`config.mk`:
```
export PLATFORM = ihp-sg13g2
export DESIGN_NAME = noc_flit_receiver
export DESIGN_NICKNAME = d
export VERILOG_FILES = /design/src/rtl/noc_pkg.sv /design/src/rtl/noc_vc_fifo.sv /design/src/rtl/noc_flit_receiver.sv
export SDC_FILE = /design/constraint.sdc
export NUM_CORES = 1
export LEC_CHECK = 0
export ABC_CLOCK_PERIOD_IN_PS = 3900
export BUFFER_PORTS_ARGS = -buffer_cell sg13g2_buf_2
export CORE_MARGIN = 20
export CORE_UTILIZATION = 50
export DETAILED_ROUTE_END_ITERATION = 10
export GPL_ROUTABILITY_DRIVEN = 0
export PLACE_DENSITY = 0.79
export SYNTH_ARGS = -nofsm -noshare
export SYNTH_HDL_FRONTEND = slang
export SYNTH_SLANG_ARGS = --single-unit
```
`constraint.sdc`:
```
create_clock -name CLK -period 3.9 [get_ports CLK]
set_clock_uncertainty 0.15 [all_clocks]
set_input_delay 0.195 -clock CLK [delete_from_list [all_inputs] [get_ports CLK]]
set_output_delay 0.195 -clock CLK [all_outputs]
set_load 0.01 [all_outputs]
```
`src/rtl/noc_pkg.sv`:
```
// rtl/noc_pkg.sv - flit and credit field layout shared by the NoC receive port.
package noc_pkg;
  localparam int FLIT_W         = 71;
  localparam int DATA_W         = 64;
  localparam int DEST_W         = 4;
  localparam int FLIT_VALID_BIT = 70;
  localparam int FLIT_TAIL_BIT  = 69;
  localparam int FLIT_DEST_HI   = 68;
  localparam int FLIT_DEST_LO   = 65;
  localparam int FLIT_VC_BIT    = 64;

  localparam int CREDIT_W         = 2;
  localparam int CREDIT_VALID_BIT = 1;
  localparam int CREDIT_VC_BIT    = 0;

  // Buffered entry keeps the tail bit above the payload.
  localparam int ENTRY_W = DATA_W + 1;

  typedef enum logic {ARB_IDLE, ARB_LOCKED} arb_state_e;
endpackage

```
`src/rtl/noc_vc_fifo.sv`:
```
// rtl/noc_vc_fifo.sv - per-VC flit buffer; caller only enqueues when !full or dequeuing.
module noc_vc_fifo #(
  parameter int DEPTH = 4,
  parameter int WIDTH = 65
) (
  input  logic             clk,
  input  logic             rst_n,
  input  logic             enq,
  input  logic [WIDTH-1:0] enq_data,
  input  logic             deq,
  output logic             full,
  output logic             empty,
  output logic [WIDTH-1:0] head
);
  localparam int PTR_W = (DEPTH > 1) ? $clog2(DEPTH) : 1;
  localparam int CNT_W = $clog2(DEPTH + 1);

  logic [PTR_W-1:0] wr_ptr_q, wr_ptr_d, rd_ptr_q, rd_ptr_d;
  logic [CNT_W-1:0] count_q, count_d;
  logic [WIDTH-1:0] mem_q [DEPTH];
  logic [WIDTH-1:0] mem_d [DEPTH];

  function automatic logic [PTR_W-1:0] ptr_inc(input logic [PTR_W-1:0] p);
    return (p == PTR_W'(DEPTH - 1)) ? '0 : p + 1'b1;
  endfunction

  assign full  = (count_q == CNT_W'(DEPTH));
  assign empty = (count_q == '0);
  assign head  = mem_q[rd_ptr_q];

  always_comb begin
    mem_d    = mem_q;
    wr_ptr_d = wr_ptr_q;
    rd_ptr_d = rd_ptr_q;
    count_d  = count_q;
    if (enq) begin
      mem_d[wr_ptr_q] = enq_data;
      wr_ptr_d        = ptr_inc(wr_ptr_q);
    end
    if (deq) rd_ptr_d = ptr_inc(rd_ptr_q);
    case ({enq, deq})
      2'b10:   count_d = count_q + 1'b1;
      2'b01:   count_d = count_q - 1'b1;
      default: count_d = count_q;
    endcase
  end

  always_ff @(posedge clk) begin
    if (!rst_n) begin
      wr_ptr_q <= '0;
      rd_ptr_q <= '0;
      count_q  <= '0;
    end else begin
      wr_ptr_q <= wr_ptr_d;
      rd_ptr_q <= rd_ptr_d;
      count_q  <= count_d;
    end
  end

  always_ff @(posedge clk) begin
    mem_q <= mem_d;
  end
endmodule

```
`src/rtl/noc_flit_receiver.sv`:
```
// rtl/noc_flit_receiver.sv - NoC receive port: per-VC buffering, packet-locked
// round-robin delivery and one-cycle-delayed credit return.
module noc_flit_receiver
  import noc_pkg::*;
#(
  parameter logic [3:0] MY_NODE_ID = 4'd0,
  parameter int         VC_DEPTH   = 4,
  parameter int         NUM_VCS    = 2
) (
  input  logic                CLK,
  input  logic                RST_N,
  input  logic [FLIT_W-1:0]   flit_in,
  output logic                en_get_flit,
  output logic [CREDIT_W-1:0] credit_out,
  output logic                en_put_credits,
  output logic                out_valid,
  input  logic                out_ready,
  output logic [DATA_W-1:0]   out_data,
  output logic                out_vc,
  output logic                out_tail,
  output logic                err_overflow,
  output logic                err_misroute
);
  logic [NUM_VCS-1:0] fifo_full, fifo_empty, fifo_enq, fifo_deq;
  logic [ENTRY_W-1:0] fifo_head [NUM_VCS];

  arb_state_e          state_q, state_d;
  logic                lock_vc_q, lock_vc_d;
  logic                park_q, park_d;
  logic                rr_q, rr_d;
  logic [CREDIT_W-1:0] credit_q, credit_d;
  logic                err_overflow_q, err_overflow_d;
  logic                err_misroute_q, err_misroute_d;

  logic in_valid, in_vc, sel_vc, deq;

  assign in_valid = RST_N & flit_in[FLIT_VALID_BIT];
  assign in_vc    = flit_in[FLIT_VC_BIT];

  for (genvar g = 0; g < NUM_VCS; g++) begin : g_vc
    assign fifo_deq[g] = deq && (sel_vc == 1'(g));
    assign fifo_enq[g] = in_valid && (in_vc == 1'(g)) && (!fifo_full[g] || fifo_deq[g]);

    noc_vc_fifo #(.DEPTH(VC_DEPTH), .WIDTH(ENTRY_W)) u_fifo (
      .clk      (CLK),
      .rst_n    (RST_N),
      .enq      (fifo_enq[g]),
      .enq_data ({flit_in[FLIT_TAIL_BIT], flit_in[DATA_W-1:0]}),
      .deq      (fifo_deq[g]),
      .full     (fifo_full[g]),
      .empty    (fifo_empty[g]),
      .head     (fifo_head[g])
    );
  end

  // A flit already shown to a stalled consumer pins the selection (park) so a
  // late arrival on the round-robin favourite cannot swap the output under it.
  always_comb begin
    if (state_q == ARB_LOCKED || park_q) sel_vc = lock_vc_q;
    else if (!fifo_empty[rr_q])          sel_vc = rr_q;
    else                                 sel_vc = ~rr_q;
  end

  assign out_valid              = RST_N & ~fifo_empty[sel_vc];
  assign {out_tail, out_data}   = fifo_head[sel_vc];
  assign out_vc                 = sel_vc;
  assign deq                    = out_valid & out_ready;

  always_comb begin
    state_d   = state_q;
    lock_vc_d = lock_vc_q;
    park_d    = park_q;
    rr_d      = rr_q;
    if (deq) begin
      park_d = 1'b0;
      if (out_tail) begin
        state_d = ARB_IDLE;
        rr_d    = ~sel_vc;
      end else begin
        state_d   = ARB_LOCKED;
        lock_vc_d = sel_vc;
      end
    end else if (out_valid && state_q == ARB_IDLE) begin
      park_d    = 1'b1;
      lock_vc_d = sel_vc;
    end
  end

  always_comb begin
    credit_d       = deq ? {1'b1, sel_vc} : '0;
    err_overflow_d = err_overflow_q | (in_valid & fifo_full[in_vc] & ~fifo_deq[in_vc]);
    err_misroute_d = err_misroute_q |
                     (in_valid & (flit_in[FLIT_DEST_HI:FLIT_DEST_LO] != MY_NODE_ID));
  end

  always_ff @(posedge CLK) begin
    if (!RST_N) begin
      state_q        <= ARB_IDLE;
      lock_vc_q      <= 1'b0;
      park_q         <= 1'b0;
      rr_q           <= 1'b0;
      credit_q       <= '0;
      err_overflow_q <= 1'b0;
      err_misroute_q <= 1'b0;
    end else begin
      state_q        <= state_d;
      lock_vc_q      <= lock_vc_d;
      park_q         <= park_d;
      rr_q           <= rr_d;
      credit_q       <= credit_d;
      err_overflow_q <= err_overflow_d;
      err_misroute_q <= err_misroute_d;
    end
  end

  assign en_get_flit    = RST_N;
  assign credit_out     = RST_N ? credit_q : '0;
  assign en_put_credits = credit_out[CREDIT_VALID_BIT];
  assign err_overflow   = err_overflow_q;
  assign err_misroute   = err_misroute_q;
endmodule
```
==> impl_metrics.ini, run 1 <==
[run_status]
failed_checks = fanout limit
outcome = finished, violations left

[timing]
worst_pin_slew_ns = 1.08
drv_fanout = 1
slew_headroom_pct = 57.1
worst_slack_ns = 0.948
tns_ns = 0
fin_crit_sh_pct = 75.7
hold_ws_ns = 0.0629
setup_viol = 0
max_freq_mhz = 339
rsz0062_at_grt = no
min_period_ns = 2.95
finalHoldViolCount = 0
drv_slew = 0

[clock_tree]
clock-sinks = 542
post-cts-setup-buffers = 0
clockRootBuffer = buf_16
cts_made_buffers = 85
clkTransAtPathRegs_ns = 0.02
cts.htree.levels = 4
cts.path.max_buffers = 3
cts_resized = 0
cts_tree = done
clock_latency_ns = 0.33

[global_route]
grt.overflow.total = 0
antenna_found_initial = 0
grt_pass1_wl_mm = 120
gr-usage-all-layers_pct = 8.67
grt_pass1_vias = 15700
grt_max_degree = 17

[worst_setup_path]
crit_fanout = 8
critPathLaunchType = flop
setup.worst_path.end_class = flop
arrival_ns = 3.01
critPathLaunch = g_vc[1].u_fifo.count_q[0]
critPathKind = reg -> reg
rr_startpoint = g_vc[1].u_fifo.count_q[0]
critPathRequiredTime_ns = 3.96
r2r_slack_ns = 0.95
cp-endpoint = g_vc[0].u_fifo.mem_q[88]
r2r.worst_path.cells = 8
r2r_end = g_vc[0].u_fifo.mem_q[88]

[layout]
layout-drive-gt1-share_pct = 10.9
design_area_um2 = 55200
stdcell_count = 2379
area_growth_pct = 20.0
final_common_cell = mux2_1
antennaDiodeCount = 0
layout_common_cells = mux2_1, dfrbpq_1, tiehi
nets = 2442

[synth]
ys_seq_area_share_pct = 57.7
yosys_warnings = 1
synthFlopType = dfrbpq_1
ys_seq_elements = 542
netlist_area_um2 = 46000
synth_cell_type_count = 32
syn_area_per_cell_um2 = 29.4
synthCells = 1566
synth_top_area_cell = dfrbpq_1
netlist.area_leader.share_pct = 57.7
yosys-top-cells-area = dfrbpq_1, mux2_1, mux4_1, buf_8, buf_1

[min_path]
hold_class = in -> reg

[die]
taps = 0
rows = 79
die_height_um = 343
die_width_um = 343
dieArea_um2 = 118000
coreArea_um2 = 90400
initial_core_util_pct = 50.8
io_pins = 147

[pwr]
powerDensity_nw_per_um2 = 373
internal-power_mw = 16.3
clkPwrFrac_pct = 25.9
p_sw_share_pct = 20.9
peakVddDrop_mv = 7.04
power.switching_mw = 4.29
combPwrFrac_pct = 24.4
power.leakage_nw = 2670
seqPwrFrac_pct = 49.8

[detailed_routing]
vias = 14000
final_antenna_net_count = 0
drt_iter0_markers = 581
wl_per_cell_um = 33.1
drcViolationCount = 0
wl_metal2_mm = 44.2
dr.pass1.iters = 4
vias_per_cell = 5.87
wirelength_mm = 78.7
wl_metal4_um = 716
route.metal3.wl_mm = 33.9

[placed_design]
place_ws_ns = 0.956
dp_hpwl_mm = 58.1
placed_cells_incl_taps = 2212
portBuffers = 146
placed_area_um2 = 49700

[run]
drv_cap = 0
==> power groups by stage <==
stage / Sequential, mW / Clock, mW / Combinational (mW)
finish: 10.2 / 5.32 / 5.02
floorplan: 10.0 / 0 / 3.68
CTS: 10.2 / 5.35 / 5.12
global placement: 10.2 / 0 / 4.98
global route: 10.4 / 5.55 / 5.42
detailed placement: 10.3 / 0 / 5.03
==> stage by stage <==
| step | power [mW] | util [%] |
|---|---|---|
| finish | 20.6 | 61.0 |
| global route | 21.3 | 61.0 |
| CTS | 20.7 | 61.0 |
| detailed placement | 15.3 | 54.9 |
| global placement | 15.2 | 54.9 |
| floorplan | 13.7 | - |
==> cell families (layout without fill, tap and decap cells) <==
family                 after synthesis  after routing  share of synthesized area [%]
AO/OA/AOI/OAI                       19             19                          0.414
XOR/XNOR                             7              7                          0.221
buffers and inverters              201            473                           5.99
flip-flops                         542            542                           57.7
multiplexers                       723            723                           34.2
other                                1            542                         0.0158
AND/OR/NAND/NOR                     73             73                           1.45
==> state kept, by name (all words and copies together) (netlist names) <==
signal / count
credit_q: 2
state_q: 1
g_vc.u_fifo.wr_ptr_q: 4
g_vc.u_fifo.mem_q: 520
park_q: 1
err_overflow: 1
g_vc.u_fifo.count_q: 6
err_misroute: 1
lock_vc_q: 1
rr_q: 1
g_vc.u_fifo.rd_ptr_q: 4
==> what timing repair did <==
action | in CTS | in global routing
setup endpoints to repair | 0 | 0
hold buffers | 69 | 0
endpoints found under the hold margin | 523 | 0
==> Yosys cell counts, types with 7 or more instances <==
master and n:
a21oi_1 7, nand2_1 14, nor2_1 22, inv_1 13, buf_2 16, buf_8 34
mux2_1 593, buf_4 10, buf_16 17, buf_1 109, o21ai_1 8, mux4_1 130
dfrbpq_1 542
==> routing by layer <==
layer	up-vias	global-route usage, %	part of all wire [%]
Metal5	-	0	0
Metal1	7370	-	-
Metal3	132	13.6	43
Metal2	6463	21.8	56
Metal4	0	0.0324	0.91
==> critical path, stage by stage, from the launching register on <==
cell	delay, ns
dfrbpq_1	0.23
or3_1	0.21
a221oi_1	0.22
or2_1	0.21
a21o_2	0.18
nand4_1	0.86
buf_2	0.36
buf_1	0.23
mux2_1	0.18
==> area by class of cell <==
| type | instances | area, µm² |
|---|---|---|
| multi-input combinational | 822 | 16700 |
| clock inverter | 1 | 7.26 |
| sequential | 542 | 26600 |
| timing repair buffer | 360 | 3530 |
| inverter | 15 | 99.8 |
| clock buffer | 97 | 4400 |
| tie | 542 | 3930 |
| fill | 3999 | 35300 |
==> worst min path at each step <==
stage                   end  slack, ns  cells past startpoint          from
2_1_floorplan          rr_q       0.13                      2          rr_q
3_3_place_gp   err_misroute       0.12                      2  err_misroute
3_5_place_dp   err_misroute       0.13                      2  err_misroute
4_1_cts           lock_vc_q      0.008                      3         RST_N
5_1_grt           lock_vc_q       0.04                      3         RST_N
6_report          lock_vc_q       0.06                      3         RST_N
Note: power is estimated with default switching activity, not from simulation.
==> inputs of run 2 (changes only) <==
ABC_AREA = 1   (was unset)
ABC_CLOCK_PERIOD_IN_PS = 2800   (was 3900)
clock period = 2.8 ns   (was 3.9 ns; I/O delays follow)
==> run 2 against run 1 <==
Compared with the run above:
- the run still ends with fanout limit unresolved
- clock power increased by 40%
- critical endpoint is now out_data[21]
- worst setup slack lost 0.59 ns
- combinational power is 8.0% higher
- design area rose by 5.0%
- routed wire length increased by 18%
- sequential share of layout area is 2.3 points lower
- worst hold slack gained 0.073 ns
- total power up 23%
- non-clock buffer count increased by 204
- critical path depth increased by 5
==> impl_metrics.ini, run 2 <==
[die]
initial_core_util_pct = 50.5
rows = 81
io_pins = 147
die_width_um = 349
taps = 0
coreArea_um2 = 94500
die_height_um = 349
dieArea_um2 = 122000

[worst_setup_path]
cpMostUsedCell = buf_1
slowest_delay_ns = 0.23
crit_cells = 13
setup.worst_path.end_class = output port
r2r.worst_path.cells = 14
cpMaxStageDelayCell = buf_1
crit_buf_inv = 6
cpLargestDelayFamily = buffers and inverters
arrival_ns = 2.15
path_cells = nor2_2 -> nand2_2 -> nand2_1 -> nand3_1 -> nand2_2 -> buf_1 -> buf_1 -> buf_1 -> buf_1 -> buf_1 -> o21ai_1 -> o21ai_1 -> buf_2
crit_fanout = 8
critPathKind = reg -> out
critPathLaunchType = flop
critPathRequiredTime_ns = 2.51

[clock_tree]
clock_latency_ns = 0.33
cts.path.max_buffers = 3
cts.htree.levels = 4
clock-sinks = 542
cts_made_buffers = 85
clkTransAtPathRegs_ns = 0.02
cts_tree = done
clockRootBuffer = buf_16

[layout]
area_growth_pct = 21.5
max_flop_register = g_vc.u_fifo.mem_q
largest_reg_flops = 520
regArea_um2 = 26600
layout_common_cells = o21ai_1, nand2_1, dfrbpq_1, tiehi, buf_1
reg_top3 = g_vc.u_fifo.mem_q (520), g_vc.u_fifo.count_q (6)
layout-drive-gt1-share_pct = 7.47
design_area_um2 = 58000
final_common_cell = o21ai_1
nets = 3971
nFillCells = 4766
antennaDiodeCount = 0
multi_input_area_um2 = 16400

[placed_design]
place_ws_ns = 0.506
portBuffers = 146
placed_area_um2 = 52400
dp_hpwl_mm = 70.0

[global_route]
grt_pass1_wl_mm = 143
grt_max_degree = 17
grt_pass1_vias = 21500
antenna_found_initial = 0
grt.overflow.total = 0
gr-usage-all-layers_pct = 9.78

[pwr]
power.leakage_nw = 2650
powerDensity_nw_per_um2 = 438
peakVddDrop_mv = 15.1

[synth]
synth_common_cells = o21ai_1, nand2_1, dfrbpq_1
synthFlopType = dfrbpq_1
ys_seq_area_share_pct = 55.6
synth_most_common_cell = o21ai_1
synth_top_area_cell = dfrbpq_1
yosys-top-cells-area = dfrbpq_1, o21ai_1, nand2_1, inv_1, buf_8
netlist_area_um2 = 47700
yosys_warnings = 1
syn_area_per_cell_um2 = 16.3
ys_seq_elements = 542
synth_cell_type_count = 27
synthCells = 2932
netlist.area_leader.share_pct = 55.6

[detailed_routing]
wirelength_mm = 92.6
dr.pass1.iters = 5
vias_per_cell = 5.50
drcViolationCount = 0
drt_iter0_markers = 1051
wl_per_cell_um = 23.7
final_antenna_net_count = 0
vias = 21500

[timing]
worst_slack_ns = 0.356
rsz0062_at_grt = no
drv_fanout = 1
slew_headroom_pct = 80.5
finalHoldViolCount = 0
setup_viol = 0
tns_ns = 0
worst_pin_slew_ns = 0.488
min_period_ns = 2.44
drv_slew = 0
max_freq_mhz = 409
fin_crit_sh_pct = 87.3
hold_ws_ns = 0.136

[run]
drv_cap = 0

[run_status]
failed_checks = fanout limit
outcome = finished, violations left

[min_path]
hold_class = reg -> reg
whs_path_depth = 2
-- run 2: cell families after synthesis --
logic type,count (synthesis),synth area share (%)
XOR/XNOR,2,0.0608
AO/OA/AOI/OAI,993,19.1
AND/OR/NAND/NOR,814,12.7
multiplexers,65,2.47
buffers and inverters,515,10.0
other,1,0.0152
flip-flops,542,55.6
-- run 2: power breakdown --
| part | internal (mW) | switching [mW] |
|---|---|---|
| combinational | 2.03 | 3.39 |
| clock | 5.03 | 2.41 |
| sequential | 12.1 | 0.466 |
| total | 19.1 | 6.26 |
-- run 2: worst paths after layout --
| check | from | end | slack [ns] |
|---|---|---|---|
| hold / removal | g_vc[0].u_fifo.mem_q[155] | g_vc[0].u_fifo.mem_q[155] | 0.14 |
| hold reg to reg | g_vc[0].u_fifo.mem_q[155] | g_vc[0].u_fifo.mem_q[155] | 0.14 |
| setup reg to reg | g_vc[1].u_fifo.count_q[0] | g_vc[1].u_fifo.mem_q[24] | 0.49 |
| setup / recovery | g_vc[0].u_fifo.count_q[0] | out_data[21] | 0.36 |
-- run 2: layout make-up --
type	count	area share, %
Multi-Input combinational cell	1874	28.3
Clock buffer	97	7.59
Sequential cell	542	45.8
Tie cell	542	6.78
Clock inverter	1	0.0125
Timing Repair Buffer	564	8.82
Inverter	288	2.72
-- run 2: worst reg2reg max path: cells and delay by family, from the launching register on --
family / cells / stage delay [ns]
buf+inv: 2 / 0.42
compound gates: 1 / 0.05
simple gates: 11 / 1.37
flops: 1 / 0.20
-- run 2: routing by layer --
layer   part of all wire (%)  routed length, µm  track usage, %  vias to the layer above
Metal1                     -                  -               -                    11500
Metal2                    53              48800            24.1                     9546
Metal3                    44              40900            15.8                      463
Metal4                   3.1               2840          0.0382                        0
Metal5                     0                  0               0                        -
-- run 2: what timing repair did --
action                    CTS  global route
setup buffers               0             0
hold endpoints to repair  522             0
resized for setup           0             0
hold buffers               70             0
-- run 2: per-stage QoR --
| stage | std cells | power (mW) | util [%] |
|---|---|---|---|
| after CTS | 3908 | 25.5 | 61.4 |
| after floorplan | 3473 | 15.8 | - |
| after global placement | 3740 | 17.8 | 55.5 |
| after detailed placement | 3740 | 18.0 | 55.5 |
| final | 3908 | 25.4 | 61.4 |
| after global routing | 3908 | 26.5 | 61.4 |
==> inputs of run 3 (changes only) <==
CORE_MARGIN = 24   (was 20)
==> run 3 against run 2 <==
Compared with the run above:
- the run still ends with fanout limit unresolved
- sequential share of layout area about the same
- routed wire length up 3.7%
- critical endpoint is now out_data[23]
- critical path type unchanged
- clock-buffer cell count unchanged
- non-clock buffer count down 13
- register-to-register slack worse by 0.17 ns
- design area about the same
- combinational power up 3%
- first-iteration DRC count up 7.8%
- largest power group unchanged
==> impl_metrics.ini, run 3 (synthesized netlist as in run 2, its figures left out) <==
[die]
rows = 81
die_height_um = 357
initial_core_util_pct = 50.5
taps = 0
dieArea_um2 = 127000
die_width_um = 357
coreArea_um2 = 94500
io_pins = 147

[worst_setup_path]
arrival_ns = 2.24
setup.worst_path.end_class = output port
critPathRequiredTime_ns = 2.51
crit_fanout = 8
critPathLaunchType = flop
critPathKind = reg -> out

[layout]
layout_common_cells = o21ai_1, nand2_1, dfrbpq_1, tiehi, buf_1
antennaDiodeCount = 0
layout-drive-gt1-share_pct = 7.45
largest_reg_flops = 520
design_area_um2 = 57900
final_common_cell = o21ai_1
area_growth_pct = 21.4
reg_top3 = g_vc.u_fifo.mem_q (520), g_vc.u_fifo.count_q (6)
max_flop_register = g_vc.u_fifo.mem_q
nets = 3958

[pwr]
p_sw_share_pct = 25.2
seqPwrFrac_pct = 49.0
peakVddDrop_mv = 25.7
powerDensity_nw_per_um2 = 442
power.leakage_nw = 2670
internal-power_mw = 19.1
clkPwrFrac_pct = 29.1
power.switching_mw = 6.45
combPwrFrac_pct = 21.9

[run_status]
outcome = finished, violations left
failed_checks = fanout limit

[clock_tree]
post-cts-setup-buffers = 0
clock_latency_ns = 0.34
clkTransAtPathRegs_ns = 0.02
clockRootBuffer = buf_16
clock-sinks = 542
cts_tree = done
cts.path.max_buffers = 3
cts.htree.levels = 4
cts_made_buffers = 85

[timing]
tns_ns = 0
drv_fanout = 1
slew_headroom_pct = 80.3
fin_crit_sh_pct = 90.4
min_period_ns = 2.53
max_freq_mhz = 395
setup_viol = 0
finalHoldViolCount = 0
rsz0062_at_grt = no
worst_pin_slew_ns = 0.495
drv_slew = 0

[min_path]
hold_class = reg -> reg

[detailed_routing]
wl_per_cell_um = 24.6
topRoutingLayerUsed = Metal5
final_antenna_net_count = 0
dr.pass1.iters = 5
wl_metal2_mm = 48.7
vias_per_cell = 5.53
wirelength_mm = 96.0
route.metal3.wl_mm = 44.4
wl_metal4_mm = 2.81
vias = 21600
drcViolationCount = 0
drt_iter0_markers = 1133

[global_route]
gr-usage-all-layers_pct = 9.74
grt.overflow.total = 0
grt_pass1_vias = 21800
grt_max_degree = 17
grt_pass1_wl_mm = 147
antenna_found_initial = 0

[placed_design]
placed_area_um2 = 52400
portBuffers = 146
dp_hpwl_mm = 72.3

[run]
drv_cap = 0
-- run 3: power groups by stage --
stage	clock, mW	sequential [mW]	combinational [mW]
floorplan	0	12.5	3.30
global placement	0	12.6	5.40
detailed placement	0	12.6	5.50
CTS	7.48	12.5	5.62
global route	7.77	12.6	6.26
finish	7.44	12.6	5.60
-- run 3: path summary, 6_finish.rpt --
path,from,to,slack (ns),cells after the start
setup / recovery,g_vc[0].u_fifo.count_q[0],out_data[23],0.27,13
hold / removal,g_vc[0].u_fifo.mem_q[101],g_vc[0].u_fifo.mem_q[101],0.13,2
hold reg to reg,g_vc[0].u_fifo.mem_q[101],g_vc[0].u_fifo.mem_q[101],0.13,2
setup reg to reg,g_vc[1].u_fifo.count_q[0],g_vc[1].u_fifo.mem_q[59],0.32,14
-- run 3: what timing repair did --
item,in CTS,in global routing
hold buffers,71,0
gates resized for setup,0,2
hold endpoints to repair,519,0
endpoints found under the setup margin,0,8
-- run 3: final cells by class --
cell class / instances / area (µm²)
Multi-Input combinational cell: 1874 / 16400
Fill cell: 4708 / 36600
Sequential cell: 542 / 26600
Timing Repair Buffer: 551 / 5070
Clock inverter: 1 / 7.26
Tie cell: 542 / 3930
Clock buffer: 97 / 4400
Inverter: 288 / 1580
-- run 3: per-layer routing --
metal	track usage, %	up-vias
Metal3	16.5	449
Metal4	0.139	4
Metal5	0	-
Metal1	-	11500
Metal2	22.9	9627
-- run 3: worst max-delay path: stages, from the launching register on --
cell and delay [ns]:
dfrbpq_1 0.20, nor2_2 0.11, nand2_2 0.07, nand2_1 0.04, nand3_1 0.10, nand2_2 0.10
buf_2 0.16, buf_1 0.17, buf_1 0.18, buf_1 0.18, buf_1 0.20, buf_2 0.17
o21ai_1 0.11, buf_2 0.11
-- run 3: per-stage QoR --
step | power, mW | hold slack (ns) | setup WS, ns | utilization (%) | cells
floorplan | 15.8 | 0.0894 | 1.08 | - | 3473
global placement | 18.0 | 0.127 | 0.444 | 55.4 | 3726
detailed placement | 18.1 | 0.131 | 0.336 | 55.4 | 3726
CTS | 25.7 | 0.134 | 0.104 | 61.3 | 3895
global route | 26.7 | 0.148 | 0.0290 | 61.3 | 3895
finish | 25.6 | 0.135 | 0.270 | 61.3 | 3895
